`src/rtl/dag_pkg.sv`:
```
// Shared encodings for the data address generator.
package dag_pkg;

  localparam int unsigned DG_NREG = 4;

  // ureg select field positions: [3:2] register class, [1:0] register index.
  localparam int unsigned DG_UREG_CLS_MSB = 3;
  localparam int unsigned DG_UREG_CLS_LSB = 2;
  localparam int unsigned DG_UREG_IDX_MSB = 1;
  localparam int unsigned DG_UREG_IDX_LSB = 0;

  typedef enum logic [1:0] {
    DG_CLS_I = 2'b00,
    DG_CLS_M = 2'b01,
    DG_CLS_L = 2'b10,
    DG_CLS_B = 2'b11
  } dg_cls_e;

endpackage

```
`src/rtl/dag_circ_add.sv`:
```
// Index update arithmetic: I+M with optional circular-buffer wrap into [B, B+L).
module dag_circ_add #(
  parameter int unsigned DMA_SIZE = 16
) (
  input  logic [DMA_SIZE-1:0] i_i,
  input  logic [DMA_SIZE-1:0] m_i,
  input  logic [DMA_SIZE-1:0] l_i,
  input  logic [DMA_SIZE-1:0] b_i,
  output logic [DMA_SIZE-1:0] w_o
);

  // Two guard bits: one for the unsigned carry, one for the sign of M.
  localparam int unsigned SW = DMA_SIZE + 2;

  logic signed [SW-1:0] sum;
  logic signed [SW-1:0] lo;
  logic signed [SW-1:0] hi;

  assign sum = $signed({2'b00, i_i}) + $signed({{2{m_i[DMA_SIZE-1]}}, m_i});
  assign lo  = $signed({2'b00, b_i});
  assign hi  = $signed({2'b00, b_i}) + $signed({2'b00, l_i});

  // L=0 means linear addressing; otherwise fold one buffer length back into range.
  always_comb begin
    w_o = sum[DMA_SIZE-1:0];
    if (l_i != '0) begin
      if (sum >= hi) begin
        w_o = sum[DMA_SIZE-1:0] - l_i;
      end else if (sum < lo) begin
        w_o = sum[DMA_SIZE-1:0] + l_i;
      end
    end
  end

endmodule

```
`src/rtl/dag_dm_addr.sv`:
```
// DM data address generator: I/M/L/B register files, ureg access, registered DM address.
module dag_dm_addr
  import dag_pkg::*;
#(
  parameter int unsigned DMA_SIZE = 16,
  parameter int unsigned NREG     = 4
) (
  input  logic                clk,
  input  logic                reset,
  input  logic                ps_dg_en,
  input  logic                ps_dg_pre,
  input  logic [1:0]          ps_dg_iadd,
  input  logic [1:0]          ps_dg_madd,
  input  logic                ps_dg_wrt_en,
  input  logic                ps_dg_rd_en,
  input  logic [3:0]          ps_dg_ureg_add,
  input  logic [DMA_SIZE-1:0] bc_dg_dt,
  output logic [DMA_SIZE-1:0] dg_dm_add,
  output logic [DMA_SIZE-1:0] dg_bc_dt
);

  logic [DMA_SIZE-1:0] i_q [NREG];
  logic [DMA_SIZE-1:0] i_d [NREG];
  logic [DMA_SIZE-1:0] m_q [NREG];
  logic [DMA_SIZE-1:0] m_d [NREG];
  logic [DMA_SIZE-1:0] l_q [NREG];
  logic [DMA_SIZE-1:0] l_d [NREG];
  logic [DMA_SIZE-1:0] b_q [NREG];
  logic [DMA_SIZE-1:0] b_d [NREG];
  logic [DMA_SIZE-1:0] add_q, add_d;
  logic [DMA_SIZE-1:0] bc_q, bc_d;

  dg_cls_e             ureg_cls;
  logic [1:0]          ureg_idx;
  logic [DMA_SIZE-1:0] rd_val;
  logic [DMA_SIZE-1:0] wrap_val;

  assign ureg_cls = dg_cls_e'(ps_dg_ureg_add[DG_UREG_CLS_MSB:DG_UREG_CLS_LSB]);
  assign ureg_idx = ps_dg_ureg_add[DG_UREG_IDX_MSB:DG_UREG_IDX_LSB];

  // L and B follow the I selector; M has its own selector.
  dag_circ_add #(
    .DMA_SIZE(DMA_SIZE)
  ) u_circ_add (
    .i_i(i_q[ps_dg_iadd]),
    .m_i(m_q[ps_dg_madd]),
    .l_i(l_q[ps_dg_iadd]),
    .b_i(b_q[ps_dg_iadd]),
    .w_o(wrap_val)
  );

  // ureg read mux over pre-edge register contents.
  always_comb begin
    rd_val = '0;
    unique case (ureg_cls)
      DG_CLS_I: rd_val = i_q[ureg_idx];
      DG_CLS_M: rd_val = m_q[ureg_idx];
      DG_CLS_L: rd_val = l_q[ureg_idx];
      DG_CLS_B: rd_val = b_q[ureg_idx];
      default:  rd_val = '0;
    endcase
  end

  // Next state: access update first, then ureg write so it wins on the same I register.
  always_comb begin
    i_d   = i_q;
    m_d   = m_q;
    l_d   = l_q;
    b_d   = b_q;
    add_d = add_q;
    bc_d  = bc_q;

    if (ps_dg_en) begin
      if (ps_dg_pre) begin
        add_d = wrap_val;
      end else begin
        add_d              = i_q[ps_dg_iadd];
        i_d[ps_dg_iadd]    = wrap_val;
      end
    end

    if (ps_dg_wrt_en) begin
      unique case (ureg_cls)
        DG_CLS_I: i_d[ureg_idx] = bc_dg_dt;
        DG_CLS_M: m_d[ureg_idx] = bc_dg_dt;
        DG_CLS_L: l_d[ureg_idx] = bc_dg_dt;
        DG_CLS_B: begin
          b_d[ureg_idx] = bc_dg_dt;
          i_d[ureg_idx] = bc_dg_dt;
        end
        default: ;
      endcase
    end

    if (ps_dg_rd_en) begin
      bc_d = rd_val;
    end
  end

  // State registers, cleared asynchronously.
  always_ff @(posedge clk or negedge reset) begin
    if (!reset) begin
      for (int k = 0; k < NREG; k++) begin
        i_q[k] <= '0;
        m_q[k] <= '0;
        l_q[k] <= '0;
        b_q[k] <= '0;
      end
      add_q <= '0;
      bc_q  <= '0;
    end else begin
      i_q   <= i_d;
      m_q   <= m_d;
      l_q   <= l_d;
      b_q   <= b_d;
      add_q <= add_d;
      bc_q  <= bc_d;
    end
  end

  assign dg_dm_add = add_q;
  assign dg_bc_dt  = bc_q;

endmodule

```
`config.mk`:
```
export PLATFORM = asap7
export DESIGN_NAME = dag_dm_addr
export DESIGN_NICKNAME = d
export VERILOG_FILES = /design/src/rtl/dag_pkg.sv /design/src/rtl/dag_circ_add.sv /design/src/rtl/dag_dm_addr.sv
export SDC_FILE = /design/constraint.sdc
export NUM_CORES = 1
export LEC_CHECK = 0
export ABC_AREA = 1
export ABC_CLOCK_PERIOD_IN_PS = 1080
export BUFFER_PORTS_ARGS = -buffer_cell BUFx4_ASAP7_75t_R
export CORE_MARGIN = 2
export CORE_UTILIZATION = 35
export CORNER = TC
export CTS_CLUSTER_SIZE = 24
export DETAILED_ROUTE_END_ITERATION = 12
export PLACE_DENSITY = 0.6
export SKIP_LAST_GASP = 1
export SYNTH_ARGS = -nofsm -noshare
export SYNTH_HDL_FRONTEND = slang
export SYNTH_SLANG_ARGS = --single-unit
```
`constraint.sdc`:
```
# times in ps, capacitances in fF
create_clock -name clk -period 1080 [get_ports clk]
set_clock_uncertainty 5 [all_clocks]
set_input_delay 216 -clock clk [delete_from_list [all_inputs] [get_ports clk]]
set_output_delay 216 -clock clk [all_outputs]
set_load 2 [all_outputs]
```
=== Word level (Yosys, flattened, before mapping) ===
Cells that the tools add are included.

* Register bits: 288
* Bits of input ports: 30
* Output and inout bits: 32
* Word-level logic and storage cells: 85

* $add $sub $neg: 4
* Order comparisons: 7
* Equality and inequality tests: 3
* Mux-type cells: 42
* Bitwise operators: 3
* Reductions and logical operators: 8

{| class="wikitable"
|+ Operator list
! cell !! number
|-
| 2-to-1 mux 16 bit || 22
|-
| bitwise mux 64 bit || 5
|-
| binary-select mux 16 bit (select 2 bit) || 8
|-
| 2-to-1 mux 64 bit || 4
|-
| demux 16 bit (select 2 bit) || 2
|-
| case mux 16 bit (4 select lines) || 1
|-
| adder 17 x 16 -> 18 bit || 1
|-
| greater-or-equal comparator 18 bit || 1
|-
| less-than comparator 18 x 17 -> 1 bit || 1
|-
| adder 16 x 16 -> 17 bit || 1
|-
| adder 16 bit || 1
|-
| nonzero test 16 bit || 1
|-
| subtractor 16 bit || 1
|-
| greater-or-equal comparator 3 bit, second input constant || 3
|-
| NOT 2 -> 3 bit || 3
|-
| less-than comparator 3 x 1 -> 1 bit, second input constant || 2
|-
| AND reduction 2 bit || 3
|-
| == test 2 bit, second input constant || 2
|-
| == test 2 x 1 -> 1 bit, second input constant || 1
|-
| logical AND 1 bit || 2
|-
| zero test 2 bit || 1
|-
| OR reduction 2 bit || 1
|}

=== Depth between registers and ports, before layout ===
* Depth after elaboration: 15
* Gate-level depth with buffers: 30
* Depth with buffers taken out: 26

=== Hierarchy ===
A second synthesis with hierarchy kept.

* Cell total of the unflattened synthesis: 3083
* Area, all modules: 365.754 um2

{| class="wikitable"
|+ Modules (own cells, without submodules)
! module !! instances !! cells each !! area an instance (um2)
|-
| dag_dm_addr || 1 || 2200 || 277.982
|-
| dag_circ_add || 1 || 883 || 87.772
|}

=== Worst setup path after synthesis ===
Ideal clock, no wire load.

* Path kind: in2reg
* Start point: input port ps_dg_iadd[1]
* End point: register i_q[11] in the netlist's numbering
* Setup time: 24.0 ps
* Arrival: 876.2 ps
* Required time: 1051.0 ps
* Slack: 174.8 ps
* Stages: 25
* Path through: BUFx6f -> INVx3 -> BUFx12f -> BUFx5 -> OAI21x1 -> NAND2x1 -> NAND2x1 -> INVx1 -> FAx1 -> INVx1 -> FAx1 -> FAx1 -> FAx1 -> INVx1 -> FAx1 -> INVx1 -> OAI21x1 -> AOI21x1 -> AOI21x1 -> OAI21x1 -> XOR2x2 -> NAND2x1 -> AOI21x1 -> OAI21x1 -> AOI21x1

{| class="wikitable"
|+ RTL lines
! item !! line !! RTL
|-
| start: declaration || dag_dm_addr.sv:12 || <nowiki>input logic [1:0] ps_dg_iadd,</nowiki>
|-
| end signal: assignment || dag_dm_addr.sv:112 || <nowiki>i_q <= i_d;</nowiki>
|-
| end: declaration || dag_dm_addr.sv:22 || <nowiki>logic [DMA_SIZE-1:0] i_q [NREG];</nowiki>
|}

==> out/metrics.cfg <==
[clock_network]
htreeDepth=1
path_clk_slew_ps=17
clk_latency_ps=98
cts_tree=built
clock_path_buffers=3
cts_setup_buffers=0
cts_num_sinks=288
cts_root_buffer=BUFx8
ctsResizeCount=0
cts_made_buffers=20
hold_buffers=0

[floorplanning]
core_mm2=0.00104
ioPinCount=62
die_h_um=36.4
num_rows=119
die_x_um=36.4
die_area_mm2=0.00132
start_util_pct=35.3

[synth]
syn_inst=3045
ys_ff_latch=288
syn_area_per_cell_um2=0.120
netlist_area_um2=367
yosys_warnings=1
ys_seq_area_share_pct=29.8
yosysUniqueCellTypes=44

[hold_path]
hold_class=register to register
whs_path_depth=1

[timing]
maxSlewViolCount=0
max_slew.worst_pin.slew_ps=282
max_freq_mhz=1080
whs_ps=51.3
rsz0062_at_grt=no
fin_tns_setup_ps=0
period_minus_slack_ps=928
finalCritPeriodShare_pct=85.9
max_slew_margin_pct=12.0
hold_viol=0
finalSetupViolations=0

[critical_path]
crit_arrival_ps=993
critPathRequiredTime_ps=1146
setup.worst_path.class=primary input to register
rr_worst_depth=21
end_kind=register
critPathMaxFanout=19
startpoint_type=primary input

[place]
io_buffers=61
dp_hpwl_mm=7.83
gp_congestion=0.625

[final_layout]
drive_gt1_share_pct=12.6
final_nets=3320
num_antenna_cells=0
layout_common_cells=NOR2x1, INVx1, DFFASRHQNx1, TIEHIx1, OAI21x1
layout_commonest_cell=NOR2x1
syn2layout_area_growth_pct=6.83
fill_cells=5121

[route]
via_count=28064
dr.first_iter.drc_count=534
dr.pass1.iters=6
viasPerCell=7.82
drc=0
wl_mm=10.8
drtAntennaViolNets=0
wl_per_cell_um=3.02

[global_route]
grt_max_degree=103
grt_pass1_vias=23981
track_usage_pct=9.59
grt_first_pass_wirelength_mm=15.5
gr-total-overflow=0

[flow_run]
max-cap-violations=0

[power_and_ir_drop]
p_per_area_mw_per_mm2=6100
p_leak_nw=242
ir_drop_uv=3130

[outcome]
status=complete, no violations

## layout make-up
type / instances / area, um^2 / area share, %
timing repair buffer: 101 / 10.5 / 2.68
inverter: 448 / 19.9 / 5.07
clock inverter: 6 / 1.24 / 0.317
clock buffer: 28 / 7.03 / 1.79
tie: 288 / 12.6 / 3.22
multi-input combinational: 2131 / 222 / 56.8
sequential: 288 / 109 / 27.9
tap: 298 / 8.69 / 2.22
## per-layer routing
layer,global-route usage [%],wire [um],up-vias
M7,0.0420,5,-
M3,18.6,5010,1933
M5,1.37,211,2
M4,2.81,1420,116
M1,-,-,9977
M6,0,0,2
M2,24.0,4200,16034
## power breakdown
group	leakage [nW]	internal [mW]	switching, mW
registers	50.9	0.431	0.0999
clock network	11.6	0.139	0.126
logic	179	0.596	0.997
total	242	1.17	1.22
## kinds of logic (layout without fill, tap and decap cells)
| group | Yosys count | count (layout) | synth area share [%] |
|---|---|---|---|
| AO/OA/AOI/OAI | 1017 | 1017 | 31.0 |
| AND/OR/NAND/NOR | 1003 | 1003 | 24.7 |
| buffers and inverters | 625 | 583 | 9.50 |
| flip-flops | 288 | 288 | 29.8 |
| XOR/XNOR | 94 | 94 | 4.11 |
| adder cells (fa/ha/maj) | 17 | 17 | 0.847 |
| other | 1 | 288 | 0.0119 |
## metrics by stage
stage / total power, mW / area (um^2) / cells / utilization, % / worst slack (ps)
CTS: 2.38 / 391 / 3587 / 37.7 / 180
global route: 2.48 / 392 / 3588 / 37.7 / 132
floorplan: 1.89 / 379 / 3332 / - / 175
finish: 2.39 / 392 / 3588 / 37.7 / 152
detailed placement: 2.12 / 383 / 3553 / 36.9 / 76.0
global placement: 2.12 / 383 / 3553 / 36.9 / 80.3
## worst max-delay path, stage by stage
cell	delay [ps]
BUFx4	37
INVx3	52
BUFx3	58
NOR2x1	25
NOR2x1	16
NOR2x1	31
XNOR2x2	49
NOR2x2	20
AOI21x1	31
OAI21x1	41
AOI21x1	33
NAND2x2	23
NAND2x2	29
INVx5	14
NAND2x1	19
NAND2x1	12
NOR2x1	15
AOI21x1	12
NOR2x1	14
NOR2x1	17
AOI21x1	47
BUFx3	51
AND2x2	45
OAI21x1	14
AOI21x1	17
## registers in the layout, summed over array words and instances, names as in the netlist
name / count
b_q: 64
i_q: 64
l_q: 64
m_q: 64
dg_bc_dt: 16
dg_dm_add: 16
## path summary, 6_finish.rpt
check | start | to | slack [ps]
setup / recovery | ps_dg_madd[0] | i_q[54] | 152
hold / removal | dg_bc_dt[7] | dg_bc_dt[7] | 51
setup reg to reg | m_q[17] | i_q[59] | 325
hold reg to reg | dg_bc_dt[7] | dg_bc_dt[7] | 51
max in group asynchronous | reset | i_q[12] | 716
min in group asynchronous | reset | l_q[2] | 129
## cell usage after synthesis, drive strengths merged
master,number,area share (%)
AND3,25,0.60
OAI21,287,9.1
NOR2,601,14
OA21,103,2.9
NAND2,271,6.6
NAND3,19,0.83
TIEHI,1,0.012
AO21,248,5.9
FA,12,0.67
AND4,2,0.056
DFFASRHQN,288,30
OA211,3,0.095
OA22,2,0.080
OR4,1,0.028
INV,448,5.4
AOI21,198,6.3
AOI221,2,0.11
AOI22,35,1.4
XOR2,76,3.3
AO32,4,0.13
OR3,22,0.53
XNOR2,18,0.79
OAI22,17,0.68
AND2,47,1.1
AOI211,3,0.14
NOR3,9,0.39
BUF,177,4.1
MAJ,5,0.18
AO221,14,0.56
AO22,101,3.6
OR2,6,0.14
Note: power is estimated with default switching activity, not from simulation.
